==> src/rtl/lsu_bus_fabric.sv <==
// lsu_bus_fabric: routes one CPU load/store at a time to an addr[31:24]-decoded slave,
// with byte lanes, load formatting, wait states and typed exceptions.
module lsu_bus_fabric #(
    parameter int N_SLAVES = 4,
    parameter int TIMEOUT  = 255
) (
    input  logic                  CLK,
    input  logic                  reset,
    input  logic                  en,
    input  logic [31:0]           addr,
    input  logic [31:0]           data_in,
    input  logic                  wr,
    input  logic [2:0]            size,
    output logic [31:0]           data_out,
    output logic                  done,
    output logic                  busy,
    output logic                  exception_out,
    output logic [1:0]            exc_cause,
    output logic [N_SLAVES-1:0]   s_sel,
    output logic [31:0]           s_addr,
    output logic [31:0]           s_wdata,
    output logic [3:0]            s_be,
    output logic                  s_wr,
    input  logic [N_SLAVES*32-1:0] s_rdata,
    input  logic [N_SLAVES-1:0]   s_ready
);
    typedef enum logic [1:0] {IDLE, ACCESS, DONE} state_t;
    state_t r_state, w_next;
    logic [31:0] r_addr, r_wdata, r_dout;
    logic [2:0] r_size;
    logic r_wr;
    logic [3:0] r_be;
    logic [N_SLAVES-1:0] r_sel;
    logic [1:0] r_cause;
    logic [7:0] r_cnt;
    logic w_bad, w_unmap, w_rdy, w_tmo;
    logic [31:0] w_slice, w_raw, w_fmt, w_wdata;
    logic [3:0] w_be;
    assign w_bad = (size == 3'd3) | (size[2:1] == 2'b11) |
                   ((size[1:0] == 2'd1) & addr[0]) | ((size[1:0] == 2'd2) & (addr[1:0] != 2'd0));
    assign w_unmap = {24'd0, addr[31:24]} >= 32'(N_SLAVES);
    assign w_rdy = |(r_sel & s_ready);
    assign w_tmo = r_cnt == 8'(TIMEOUT - 1);
    assign w_wdata = size[1:0] == 2'd0 ? {4{data_in[7:0]}} :
                     size[1:0] == 2'd1 ? {2{data_in[15:0]}} : data_in;
    assign w_be = !wr ? 4'h0 :
                  size[1:0] == 2'd0 ? 4'b0001 << addr[1:0] :
                  size[1:0] == 2'd1 ? 4'b0011 << addr[1:0] : 4'hF;
    always_comb begin
        w_slice = '0;
        for (int i = 0; i < N_SLAVES; i++)
            w_slice = w_slice | (r_sel[i] ? s_rdata[32*i +: 32] : 32'd0);
    end
    // size[2] marks the unsigned loads, which suppress sign extension
    assign w_raw = w_slice >> {r_addr[1:0], 3'b000};
    assign w_fmt = r_size[1:0] == 2'd2 ? w_raw :
                   r_size[1:0] == 2'd1 ? {{16{w_raw[15] & ~r_size[2]}}, w_raw[15:0]} :
                                         {{24{w_raw[7] & ~r_size[2]}}, w_raw[7:0]};
    always_comb begin
        w_next = r_state;
        case (r_state)
            IDLE:    w_next = !en ? IDLE : (w_bad | w_unmap) ? DONE : ACCESS;
            ACCESS:  w_next = (w_rdy | w_tmo) ? DONE : ACCESS;
            default: w_next = IDLE;
        endcase
    end
    always_ff @(posedge CLK) begin
        if (reset) begin
            r_state <= IDLE;
            r_addr  <= '0;
            r_wdata <= '0;
            r_dout  <= '0;
            r_size  <= '0;
            r_wr    <= 1'b0;
            r_be    <= '0;
            r_sel   <= '0;
            r_cause <= '0;
            r_cnt   <= '0;
        end else begin
            r_state <= w_next;
            if (r_state == IDLE && en) begin
                r_addr  <= addr;
                r_wdata <= w_wdata;
                r_size  <= size;
                r_wr    <= wr;
                r_be    <= w_be;
                r_cnt   <= '0;
                r_cause <= w_bad ? 2'd1 : w_unmap ? 2'd2 : 2'd0;
                r_sel   <= (w_bad | w_unmap) ? '0 : N_SLAVES'(1) << addr[31:24];
            end else if (r_state == ACCESS) begin
                if (w_rdy) begin
                    if (!r_wr) r_dout <= w_fmt;
                end else if (w_tmo) begin
                    r_cause <= 2'd3;
                end else begin
                    r_cnt <= r_cnt + 8'd1;
                end
            end
        end
    end
    assign done          = r_state == DONE;
    assign busy          = r_state != IDLE;
    assign exception_out = done & (r_cause != 2'd0);
    assign exc_cause     = done ? r_cause : 2'd0;
    assign s_sel         = r_state == ACCESS ? r_sel : '0;
    assign s_addr        = r_addr;
    assign s_wdata       = r_wdata;
    assign s_be          = r_be;
    assign s_wr          = r_wr;
    assign data_out      = r_dout;
endmodule

==> config.mk <==
export PLATFORM = ihp-sg13g2
export DESIGN_NAME = lsu_bus_fabric
export DESIGN_NICKNAME = d
export VERILOG_FILES = /design/src/rtl/lsu_bus_fabric.sv
export SDC_FILE = /design/constraint.sdc
export NUM_CORES = 1
export LEC_CHECK = 0
export BUFFER_PORTS_ARGS = -buffer_cell sg13g2_buf_4
export CAP_MARGIN = 20
export CORE_ASPECT_RATIO = 0.6
export CORE_MARGIN = 35
export CORE_UTILIZATION = 50
export CTS_BUF_LIST = sg13g2_buf_4 sg13g2_buf_8 sg13g2_buf_16
export DETAILED_ROUTE_END_ITERATION = 8
export PLACE_DENSITY_LB_ADDON = 0.1
export SETUP_SLACK_MARGIN = 0.5
export SLEW_MARGIN = 30
export SYNTH_ARGS = -nofsm -noshare
export SYNTH_HDL_FRONTEND = slang
export SYNTH_SLANG_ARGS = --single-unit
==> constraint.sdc <==
create_clock -name CLK -period 1.4 [get_ports CLK]
set_input_delay 0.28 -clock CLK [delete_from_list [all_inputs] [get_ports CLK]]
set_output_delay 0.28 -clock CLK [all_outputs]
set_load 0.03 [all_outputs]
==> out/results.tsv, run 1 <==
metric	value	unit
# H-tree levels	5	
failing step	global routing (5_1_grt)	
I/O Pins	313	
largest net degree at the start of global routing	17	
Detail Placement HPWL	38200	µm
Worst-path end type	register data pin	
synth top area cells	dfrbpq_1 (49%), nand2_1 (10%), a22oi_1 (7.3%)	
Synth Instances	776	
cell taking the most area after synthesis	dfrbpq_1	
clock tree buffer depth	3	
Mapped Area	12100	µm²
die width	271	µm
hold_buf cts	0	
Yosys cell types	35	
Stop Error	[ERROR DPL-0033] detailed placement checks failed during check placement.	
Sink Count	120	
Initial Util	51.5	%
post-synthesis register bit count	120	
initial antenna violation count	0	
CTS Buf Count	49	
share of the synthesized area in the top cell type	48.5	%
Cell Area, Placed	17900	µm²
syn_area_per_cell	15.6	µm²
placed insts	1241	
outcome	stopped before the end	
Synth Flop Type	dfrbpq_1	
CTS root buf	buf_8	
Routability Congestion	0.574	
sequential area share after synthesis	48.5	%
port bufs	312	
Core Rows	31	
Ys Warns	1	
grt repair worst endpoint	data_out[16]$_SDFFE_PP0P_/D	
pre-CTS setup slack	-0.00585	ns
Die Ht	191	µm
[cells by family after synthesis]
logic type	share of synthesized area [%]
buffers and inverters	5.71
muxes	4.91
other	0.0599
DFF	48.5
AOI/OAI and AO/OA	19.1
and+or+nand+nor	20.8
xor gates and xnor gates	0.958
[timing repair]
action | 4_1_cts
setup buffers | 48
endpoints found under the setup margin | 230
pin swaps | 44
gates cloned | 0
resized for setup | 176
[cells in the mapped netlist (all sizes together), types with 2 or more instances]
cell,n
nor2b,15
o21ai,38
dfrbpq,120
nor2,63
buf,69
or2,6
nand2,173
mux2,16
mux4,8
a221oi,6
and2,8
nand3b,2
and3,2
a21oi,91
nor3,27
and4,4
nand2b,3
xnor2,2
nand3,6
nand4,2
inv,12
a21o,9
a22oi,81
or3,4
xor2,6
[stage by stage]
| stage | setup TNS (ns) | utilization [%] |
|---|---|---|
| after floorplan | 0 | - |
| after CTS | 0 | 88.5 |
| after global placement | 0 | 76.1 |
| after detailed placement | -0.00769 | 76.2 |
==> run 2: changes to the inputs <==
CORE_ASPECT_RATIO = default   (was 0.6)
CORE_UTILIZATION = 35   (was 50)
CTS_BUF_LIST = default   (was sg13g2_buf_4 sg13g2_buf_8 sg13g2_buf_16)
PLACE_DENSITY_LB_ADDON = 0.15   (was 0.1)
SETUP_SLACK_MARGIN = default   (was 0.5)
==> run 2 against run 1 <==
Compared with the run above:
- synthesized cell count is the same
- synthesized area is the same
- the flow now finishes, with violations (fanout limit)
==> out/results.tsv, run 2 <==
metric	value	unit	change
area fraction in compound gates after synthesis	19.1	%	unchanged
clock tree buffer depth	3		unchanged
Slew headroom	85.9	%	
area of the multi-input gates	5560	µm²	
Die Ht	256	µm	was 191 µm
Slew @ Worst Pin	0.353	ns	
hold-critical path depth	2		
max cap viols	0		
GRT Residual Overflow	0		
Core Rows	48		was 31
Pre-antenna DRT Iters	4		
failing checks	fanout limit		
sequential area share after synthesis	48.5	%	unchanged
post-route insts no fill	1320		
Detail Placement HPWL	37000	µm	was 38,200 µm
hold_buf cts	0		unchanged
vias in the first global route	7552		
GR Util All Layers	8.37	%	
Skew-Pair Late Insertion Delay	0.36	ns	
CP Capture Type	register		
most frequent cell after synthesis	nand2_1		unchanged
# H-tree levels	5		unchanged
worst r2r src	r_sel[2]		
final hold vios	0		
Worst R2R Path Depth	8		
XOR/XNOR Fraction of Synth Area	0.958	%	unchanged
worst hold path startpoint	reset		
port bufs	312		unchanged
outcome	complete, but fails checks		was stopped before the end
Routability Congestion	0.618		was 0.574
worst hold-check path type	input port to register		
die width	256	µm	was 271 µm
setup violators final	0		
Synth Flop Type	dfrbpq_1		unchanged
CP Class	register to register		
Max stage delay on crit path	0.23	ns	
largest net degree at the start of global routing	17		
synth top area cells	dfrbpq_1 (49%), nand2_1 (10%), a22oi_1 (7.3%)		unchanged
WHS Endpoint	r_cause[0]		
CTS tree	done		
Critical Path AT	1.57	ns	
area grow syn2layout	61.3	%	
reg-to-reg slack, setup	0.05	ns	
die footprint	65600	µm²	
antenna-violating nets left	0		
CP bufs+invs	3		
n_taps	0		
Core ar.	33700	µm²	
Worst path slowest cell	dfrbpq_2		
I/O Pins	313		unchanged
critical path depth	8		
routed len/inst	32.5	µm	
Total Nets Final	1517		
pre-CTS setup slack	0.0182	ns	was -0.00585 ns
placed insts	1257		was 1,241
Mapped Area	12100	µm²	unchanged
CTS Buf Count	49		unchanged
share of the synthesized area in the top cell type	48.5	%	unchanged
Critical Path RT	1.62	ns	
Worst-path clk slew	0.02	ns	
fill count	1896		
worst vdd ir	21700	µV	
Critical Path Start Type	register		
Synth top cells by count	nand2_1 (172), dfrbpq_1 (120), a22oi_1 (81)		unchanged
mux contribution to synthesized area	4.91	%	unchanged
Initial Util	36.0	%	was 51.5%
first-pass GRT wire length	59700	µm	
share of layout cells above drive strength 1	31.4	%	
Final Slew Violations	0		
Register Area	5890	µm²	
end of the worst register-to-register path	data_out[8]		
clk_skew	0.00421	ns	
Final Util	58.0	%	
via count	7049		
# DRC	0		
delay-heaviest family, CP	compound AO/OA/AOI/OAI gates		
Max Fclk	743	MHz	
PD cells	547	nW/µm²	
post-synthesis register bit count	120		unchanged
cell mode on critical path	buf_2		
post-synthesis simple-gate area fraction	20.8	%	unchanged
Diodes inserted	0		
Ys Warns	1		unchanged
Sink Count	120		unchanged
DRT iter0 DRCs	281		
syn_area_per_cell	15.6	µm²	unchanged
Via density	5.34		
setup slack after layout	0.0549	ns	
cell area after layout	19600	µm²	
final WL	42800	µm	
min Tclk post-route	1.35	ns	
Yosys cell types	35		unchanged
commonest non-fill, non-tap cells in the layout	buf_4 (317), nand2_1 (172), tiehi (120)		
most common cell after layout, fill and taps aside	buf_4		
initial antenna violation count	0		
pins over their fanout limit	1		
cell taking the most area after synthesis	dfrbpq_1		unchanged
Synth Instances	776		unchanged
largest family of logic cells by synthesized area	simple AND/OR/NAND/NOR gates		unchanged
worst-path fanout max	8		
Final period util	96.1	%	
leakage	1.04	µW	
Cell Area, Placed	17900	µm²	about the same
CTS root buf	buf_8		unchanged
RSZ-0062 raised after global routing	true		
cell chain of the critical path	buf_2, buf_2, buf_2, a22oi_1, nand2_1, a22oi_1, a21o_1, a221oi_1		
==> run 2: cell counts after synthesis <==
No cell type changed its count.
==> run 2: power by group <==
group	total (µW)	internal, µW	switching (µW)
registers	4860	4810	50.4
logic	1070	554	512
clock network	4770	3400	1370
total	10700	8760	1930
==> run 2: worst register-to-register path, stage by stage (launching register included) <==
cell and delay, ns:
dfrbpq_2 0.23, buf_2 0.10, buf_2 0.10, buf_2 0.14
a22oi_1 0.11, nand2_1 0.14, a22oi_1 0.11, a21o_1 0.13
a221oi_1 0.13
==> run 2: worst max path at each step <==
| stage | start | endpoint |
|---|---|---|
| after floorplan | s_rdata[127] | data_out[20] |
| after global placement | s_rdata[127] | data_out[18] |
| after detailed placement | s_rdata[127] | data_out[31] |
| after CTS | r_sel[1] | data_out[8] |
| after global routing | r_sel[3] | data_out[1] |
| final | r_sel[2] | data_out[8] |
==> run 2: layout make-up <==
cell class / count / area share (%)
Clock buffer: 49 / 7.69
Clock inverter: 8 / 0.223
Inverter: 12 / 0.334
Multi-Input combinational cell: 574 / 28.4
Sequential cell: 120 / 30.1
Tie cell: 120 / 4.45
Timing Repair Buffer: 437 / 28.7
==> run 2: repair_timing <==
action | CTS | global route
setup buffers | 0 | 7
gates resized for setup | 2 | 12
cloned | 0 | 0
setup endpoints to repair | 4 | 35
pin swaps | 0 | 3
==> run 2: cells by family (layout without fill, tap and decap cells) <==
group,Yosys count,after routing
other cells,1,120
xor+xnor,8,8
buf+inv,81,506
mux,24,24
compound gates,225,225
flops,120,120
simple gates,317,317
==> run 2: routing by layer <==
metal	wire, µm	vias to the layer above	part of all wire [%]	GRT usage (%)
Metal3	21800	91	51	15.3
Metal5	0	-	0	0
Metal1	-	3776	-	-
Metal4	631	0	1.5	0.0975
Metal2	20400	3182	48	18.3
==> run 2: metrics by stage <==
step	hold WS, ns	setup TNS (ns)	total power (µW)
2_1_floorplan	0.288	0	5330
3_3_place_gp	0.278	0	5960
3_5_place_dp	0.287	0	5970
4_1_cts	0.0565	0	10800
5_1_grt	0.0477	-0.0297	11000
6_report	0.0853	0	10700
No activity file was read; power rests on OpenSTA's default activity.
==> run 3: changes to the inputs <==
SETUP_SLACK_MARGIN = 0.4   (was default)
==> run 3 against run 2 <==
Compared with the run above:
- the flow still finishes with violations (fanout limit)
- cell area rose by 14%
- non-clock buffer count is 46 higher
- utilization up 8.2 points
- clock power hardly changed
- largest power group unchanged
==> out/results.tsv, run 3 (synthesis gave the netlist of run 2 again) <==
metric	value	unit	change
Slew headroom	84.3	%	was 85.9%
largest net degree at the start of global routing	17		unchanged
outcome	complete, but fails checks		unchanged
wl on Metal2	21500	µm	was 20,400 µm
routed len/inst	33.1	µm	was 32.5 µm
area grow syn2layout	84.2	%	was 61.3%
most common cell after layout, fill and taps aside	buf_4		unchanged
Diodes inserted	0		unchanged
Critical Path RT	1.64	ns	was 1.62 ns
Sink Count	120		unchanged
CTS root buf	buf_8		unchanged
Die Ht	256	µm	unchanged
Pint	9040	µW	was 8760 µW
Detail Placement HPWL	37100	µm	was 37,000 µm
CP Capture Type	register		unchanged
vias in the first global route	7786		was 7,552
Final period util	95.8	%	was 96.1%
hold_buf cts	0		unchanged
switching power	2030	µW	was 1930 µW
Critical Path Start Type	register		unchanged
first-pass GRT wire length	62000	µm	was 59,700 µm
share of layout cells above drive strength 1	47.4	%	was 31.4%
commonest non-fill, non-tap cells in the layout	buf_4 (272), tiehi (120), buf_8 (115)		was buf_4 (317), nand2_1 (172), tiehi (120)
Slew @ Worst Pin	0.394	ns	was 0.353 ns
# DRC	0		unchanged
Core Rows	48		unchanged
Critical Path AT	1.58	ns	was 1.57 ns
initial antenna violation count	0		unchanged
top layer used by detailed routing	Metal4		unchanged
worst-path fanout max	7		was 8
post-route insts no fill	1367		was 1,320
setup TNS	0	ns	unchanged
PD cells	496	nW/µm²	was 547 nW/µm²
Final Slew Violations	0		unchanged
Total Nets Final	1563		was 1,517
I/O Pins	313		unchanged
fill count	1627		was 1,896
Max stage delay on crit path	0.24	ns	was 0.23 ns
Pre-antenna DRT Iters	4		unchanged
die footprint	65600	µm²	unchanged
Worst-path clk slew	0.02	ns	about the same
placed insts	1252		was 1,257
die width	256	µm	unchanged
Routability Congestion	0.626		was 0.618
leakage	0.959	µW	was 1.04 µW
# H-tree levels	5		unchanged
Via density	5.38		was 5.34
CTS Buf Count	49		unchanged
RSZ-0062 raised after global routing	true		unchanged
Sw Share	18.4	%	was 18.1%
failing checks	fanout limit		unchanged
GR Util All Layers	8.61	%	was 8.37%
CP Class	register to register		unchanged
setup violators final	0		unchanged
DRT iter0 DRCs	298		was 281
clk_skew	0.00848	ns	was 0.00421 ns
Clk pwr share	43.0	%	was 44.6%
cell chain of the critical path	a22oi_1, nand2_2, mux4_1, a221oi_1, buf_4, buf_1, a21oi_2		was buf_2, buf_2, buf_2, a22oi_1, nand2_1, a22oi_1, a21o_1, a221oi_1
min Tclk post-route	1.34	ns	was 1.35 ns
max cap viols	0		unchanged
antenna-violating nets left	0		unchanged
register share of total power	44.1	%	was 45.5%
Comb power frac	12.9	%	was 10.0%
n_taps	0		unchanged
Core ar.	33700	µm²	unchanged
final hold vios	0		unchanged
clock tree buffer depth	3		unchanged
Max Fclk	746	MHz	was 743 MHz
Final Util	66.2	%	was 58.0%
worst hold-check path type	input port to register		unchanged
GRT Residual Overflow	0		unchanged
CTS tree	done		unchanged
routed length on Metal4	750	µm	was 631 µm
worst hold slack	0.0628	ns	was 0.0853 ns
Metal3 wire len	23000	µm	was 21,800 µm
via count	7357		was 7,049
Initial Util	36.0	%	unchanged
port bufs	312		unchanged
final WL	45300	µm	was 42,800 µm
Skew-Pair Late Insertion Delay	0.37	ns	was 0.36 ns
worst vdd ir	16300	µV	was 21,700 µV
pins over their fanout limit	1		unchanged
Worst path slowest cell	dfrbpq_2		unchanged
## run 3: path summary, 6_finish.rpt
| kind | from | to | slack [ns] | cells past startpoint |
|---|---|---|---|---|
| worst max-delay path | r_sel[0] | data_out[28] | 0.06 | 7 |
| worst min-delay path | reset | s_addr[0] | 0.06 | 2 |
| worst min register to register | s_wdata[29] | s_wdata[29] | 0.30 | 2 |
| worst max register to register | r_sel[0] | data_out[28] | 0.06 | 7 |
## run 3: through the flow
stage / area, µm² / setup slack [ns] / power, µW
6_report: 22300 / 0.0590 / 11100
5_1_grt: 22300 / 0.0215 / 11400
4_1_cts: 20900 / 0.113 / 10900
3_5_place_dp: 17900 / 0.00599 / 5960
3_3_place_gp: 17900 / 0.0301 / 5960
2_1_floorplan: 13100 / 0.172 / 5340
## run 3: repair_timing
action / in CTS / in global routing
setup buffers: 35 / 22
cloned: 0 / 0
hold endpoints to repair: 0 / 0
setup endpoints to repair: 130 / 171
pin swaps: 57 / 68
resized for setup: 174 / 178
## run 3: power by group through the flow
stage	clock network, µW	registers (µW)	logic (µW)
final	4760	4890	1430
after global placement	0	4900	1060
after global routing	5020	4900	1520
after CTS	4810	4870	1250
after floorplan	0	5000	348
after detailed placement	0	4900	1060
## run 3: cell type report
| class | instances | area, µm² | share of cell area (%) |
|---|---|---|---|
| clock buffer | 50 | 1510 | 6.77 |
| clock inverter | 8 | 43.5 | 0.195 |
| inverter | 12 | 68.9 | 0.309 |
| multi-input combinational | 574 | 6290 | 28.2 |
| sequential | 120 | 5920 | 26.5 |
| tie | 120 | 871 | 3.90 |
| timing repair buffer | 483 | 7620 | 34.1 |
## run 3: critical path, delay by kind of cell (launching register included)
| kind | cells | cell delay, ns |
|---|---|---|
| buffers and inverters | 2 | 0.26 |
| and+or+nand+nor | 1 | 0.11 |
| AOI/OAI and AO/OA | 3 | 0.39 |
| DFF | 1 | 0.24 |
| muxes | 1 | 0.23 |
## run 3: metal layers
layer	vias up	global-route usage (%)
Metal1	3884	-
Metal2	3372	18.4
Metal3	101	16.1
Metal4	0	0.0910
Metal5	-	0
==> run 4: changes to the inputs <==
REMOVE_ABC_BUFFERS = 1   (was default)
==> run 4 against run 3 <==
Compared with the run above:
- the flow still finishes with violations (fanout limit)
- sequential share of layout area fell by 1.2 points
- cell count rose by 2.2%
- sequential power about the same
- cell area is 5.6% higher
- register-to-register slack better by 0.03 ns
- die area did not move
- via count up 2.9%
- non-clock buffer count grew 31
- utilization grew 3.7 points
- clock-buffer cell count is 1 lower
- first-iteration DRC count increased by 20%
- largest power group unchanged
==> out/results.tsv, run 4 (synthesis gave the netlist of run 2 again) <==
metric	value	unit	change
failing checks	fanout limit		unchanged
setup violators final	0		unchanged
Metal3 wire len	22600	µm	was 23,000 µm
CP bufs+invs	5		was 2
Final Slew Violations	0		unchanged
Worst path slowest cell	dfrbpq_2		unchanged
leakage	0.917	µW	was 0.959 µW
Critical Path AT	1.53	ns	was 1.58 ns
worst hold slack	0.0796	ns	was 0.0628 ns
Slew @ Worst Pin	0.238	ns	was 0.394 ns
CP Launch Point	r_sel[1]		was r_sel[0]
CTS Buf Count	49		unchanged
RSZ-0062 raised after global routing	true		unchanged
Max stage delay on crit path	0.24	ns	about the same
max cap viols	0		unchanged
via count	7574		was 7,357
CTS tree	done		unchanged
routed len/inst	33.0	µm	was 33.1 µm
antenna-violating nets left	0		unchanged
Routability Congestion	0.617		was 0.626
die width	256	µm	unchanged
hold_buf cts	0		unchanged
clock tree buffer depth	3		unchanged
Critical Path RT	1.62	ns	was 1.64 ns
Total Nets Final	1594		was 1,563
pins over their fanout limit	1		unchanged
n_taps	0		unchanged
Worst-path clk slew	0.03	ns	was 0.02 ns
min Tclk post-route	1.31	ns	was 1.34 ns
vias in the first global route	8006		was 7,786
Diodes inserted	0		unchanged
DRT iter0 DRCs	359		was 298
reg-to-reg slack, setup	0.09	ns	was 0.06 ns
Pre-antenna DRT Iters	4		unchanged
PD cells	476	nW/µm²	was 496 nW/µm²
Via density	5.42		was 5.38
# H-tree levels	5		unchanged
Die Ht	256	µm	unchanged
Slew headroom	90.5	%	was 84.3%
I/O Pins	313		unchanged
clk_skew	0.00616	ns	was 0.00848 ns
Max Fclk	765	MHz	was 746 MHz
routed length on Metal4	1030	µm	was 750 µm
pre-CTS setup slack	0.0230	ns	was 0.00599 ns
first-pass GRT wire length	62900	µm	was 62,000 µm
Core Rows	48		unchanged
end of the worst register-to-register path	data_out[9]		was data_out[28]
port bufs	312		unchanged
Final Util	70.0	%	was 66.2%
setup slack after layout	0.0921	ns	was 0.0590 ns
worst hold-check path type	input port to register		unchanged
# DRC	0		unchanged
commonest non-fill, non-tap cells in the layout	buf_4 (247), buf_8 (136), tiehi (120)		was buf_4 (272), tiehi (120), buf_8 (115)
CTS root buf	buf_8		unchanged
Final period util	93.4	%	was 95.8%
critical path depth	10		was 7
Core ar.	33700	µm²	unchanged
Skew-Pair Late Insertion Delay	0.37	ns	about the same
worst r2r src	r_sel[1]		was r_sel[0]
wl on Metal2	22500	µm	was 21,500 µm
GR Util All Layers	8.69	%	was 8.61%
cell chain of the critical path	buf_4, buf_1, buf_2, buf_8, buf_8, a22oi_1, nand2_2, a22oi_1, a21o_1, a221oi_1		was a22oi_1, nand2_2, mux4_1, a221oi_1, buf_4, buf_1, a21oi_2
CP Class	register to register		unchanged
CP Capture Type	register		unchanged
worst-path fanout max	8		was 7
outcome	complete, but fails checks		unchanged
most common cell after layout, fill and taps aside	buf_4		unchanged
GRT Residual Overflow	0		unchanged
initial antenna violation count	0		unchanged
Critical Path End	data_out[9]		was data_out[28]
Initial Util	36.0	%	unchanged
Critical Path Start Type	register		unchanged
worst vdd ir	10700	µV	was 16,300 µV
final WL	46100	µm	was 45,300 µm
Detail Placement HPWL	36200	µm	was 37,100 µm
die footprint	65600	µm²	unchanged
setup TNS	0	ns	unchanged
delay-heaviest family, CP	buffers and inverters		was compound AO/OA/AOI/OAI gates
largest net degree at the start of global routing	17		unchanged
area grow syn2layout	94.6	%	was 84.2%
final hold vios	0		unchanged
Worst R2R Path Depth	10		was 7
share of layout cells above drive strength 1	54.1	%	was 47.4%
Sink Count	120		unchanged
run 4: cell count changes in the layout (fill, tap and decap cells not counted), sizes merged:
cell and change:
buf +30
run 4: repair_timing:
item	4_1_cts	5_1_grt
pin swaps	56	98
cloned	0	0
setup buffers	59	24
resized for setup	182	351
setup endpoints to repair	130	191
run 4: tightest hold or removal path, cell delays in order:
cell     delay, ns
buf_4         0.06
nand2_2       0.03
a21oi_2       0.04
run 4: cell type report:
type                            instances  area (µm²)
Clock buffer                           49        1500
Fill cell                            1540       10100
Clock inverter                          8        43.5
Timing Repair Buffer                  514        8640
Inverter                               12        68.9
Tie cell                              120         871
Multi-Input combinational cell        574        6480
Sequential cell                       120        5960
run 4: through the flow:
stage | cell area [µm²] | power [µW] | std cells
after floorplan | 12400 | 5290 | 826
after global placement | 17900 | 5970 | 1257
after detailed placement | 17900 | 5980 | 1257
after CTS | 21000 | 10900 | 1373
after global routing | 23600 | 11600 | 1397
final | 23600 | 11200 | 1397
run 4: power by group:
part | switching [µW] | internal [µW] | total (µW)
combinational | 640 | 917 | 1560
sequential | 75.2 | 4830 | 4900
clock | 1360 | 3400 | 4760
run 4: how the worst min path moves through the flow:
stage | from | endpoint | depth (start not counted)
2_1_floorplan | r_size[2] | r_size[2] | 2
3_3_place_gp | s_be[0] | s_be[0] | 2
3_5_place_dp | s_be[3] | s_be[3] | 2
4_1_cts | addr[23] | s_addr[23] | 3
5_1_grt | addr[26] | s_addr[26] | 3
6_report | addr[12] | s_addr[12] | 3
run 4: layer usage:
| layer | GRT usage [%] | part of all wire [%] | vias to the layer above |
|---|---|---|---|
| Metal5 | 0 | 0 | - |
| Metal4 | 0 | 2.2 | 0 |
| Metal3 | 15.9 | 49 | 136 |
| Metal2 | 19.1 | 49 | 3496 |
| Metal1 | - | - | 3942 |
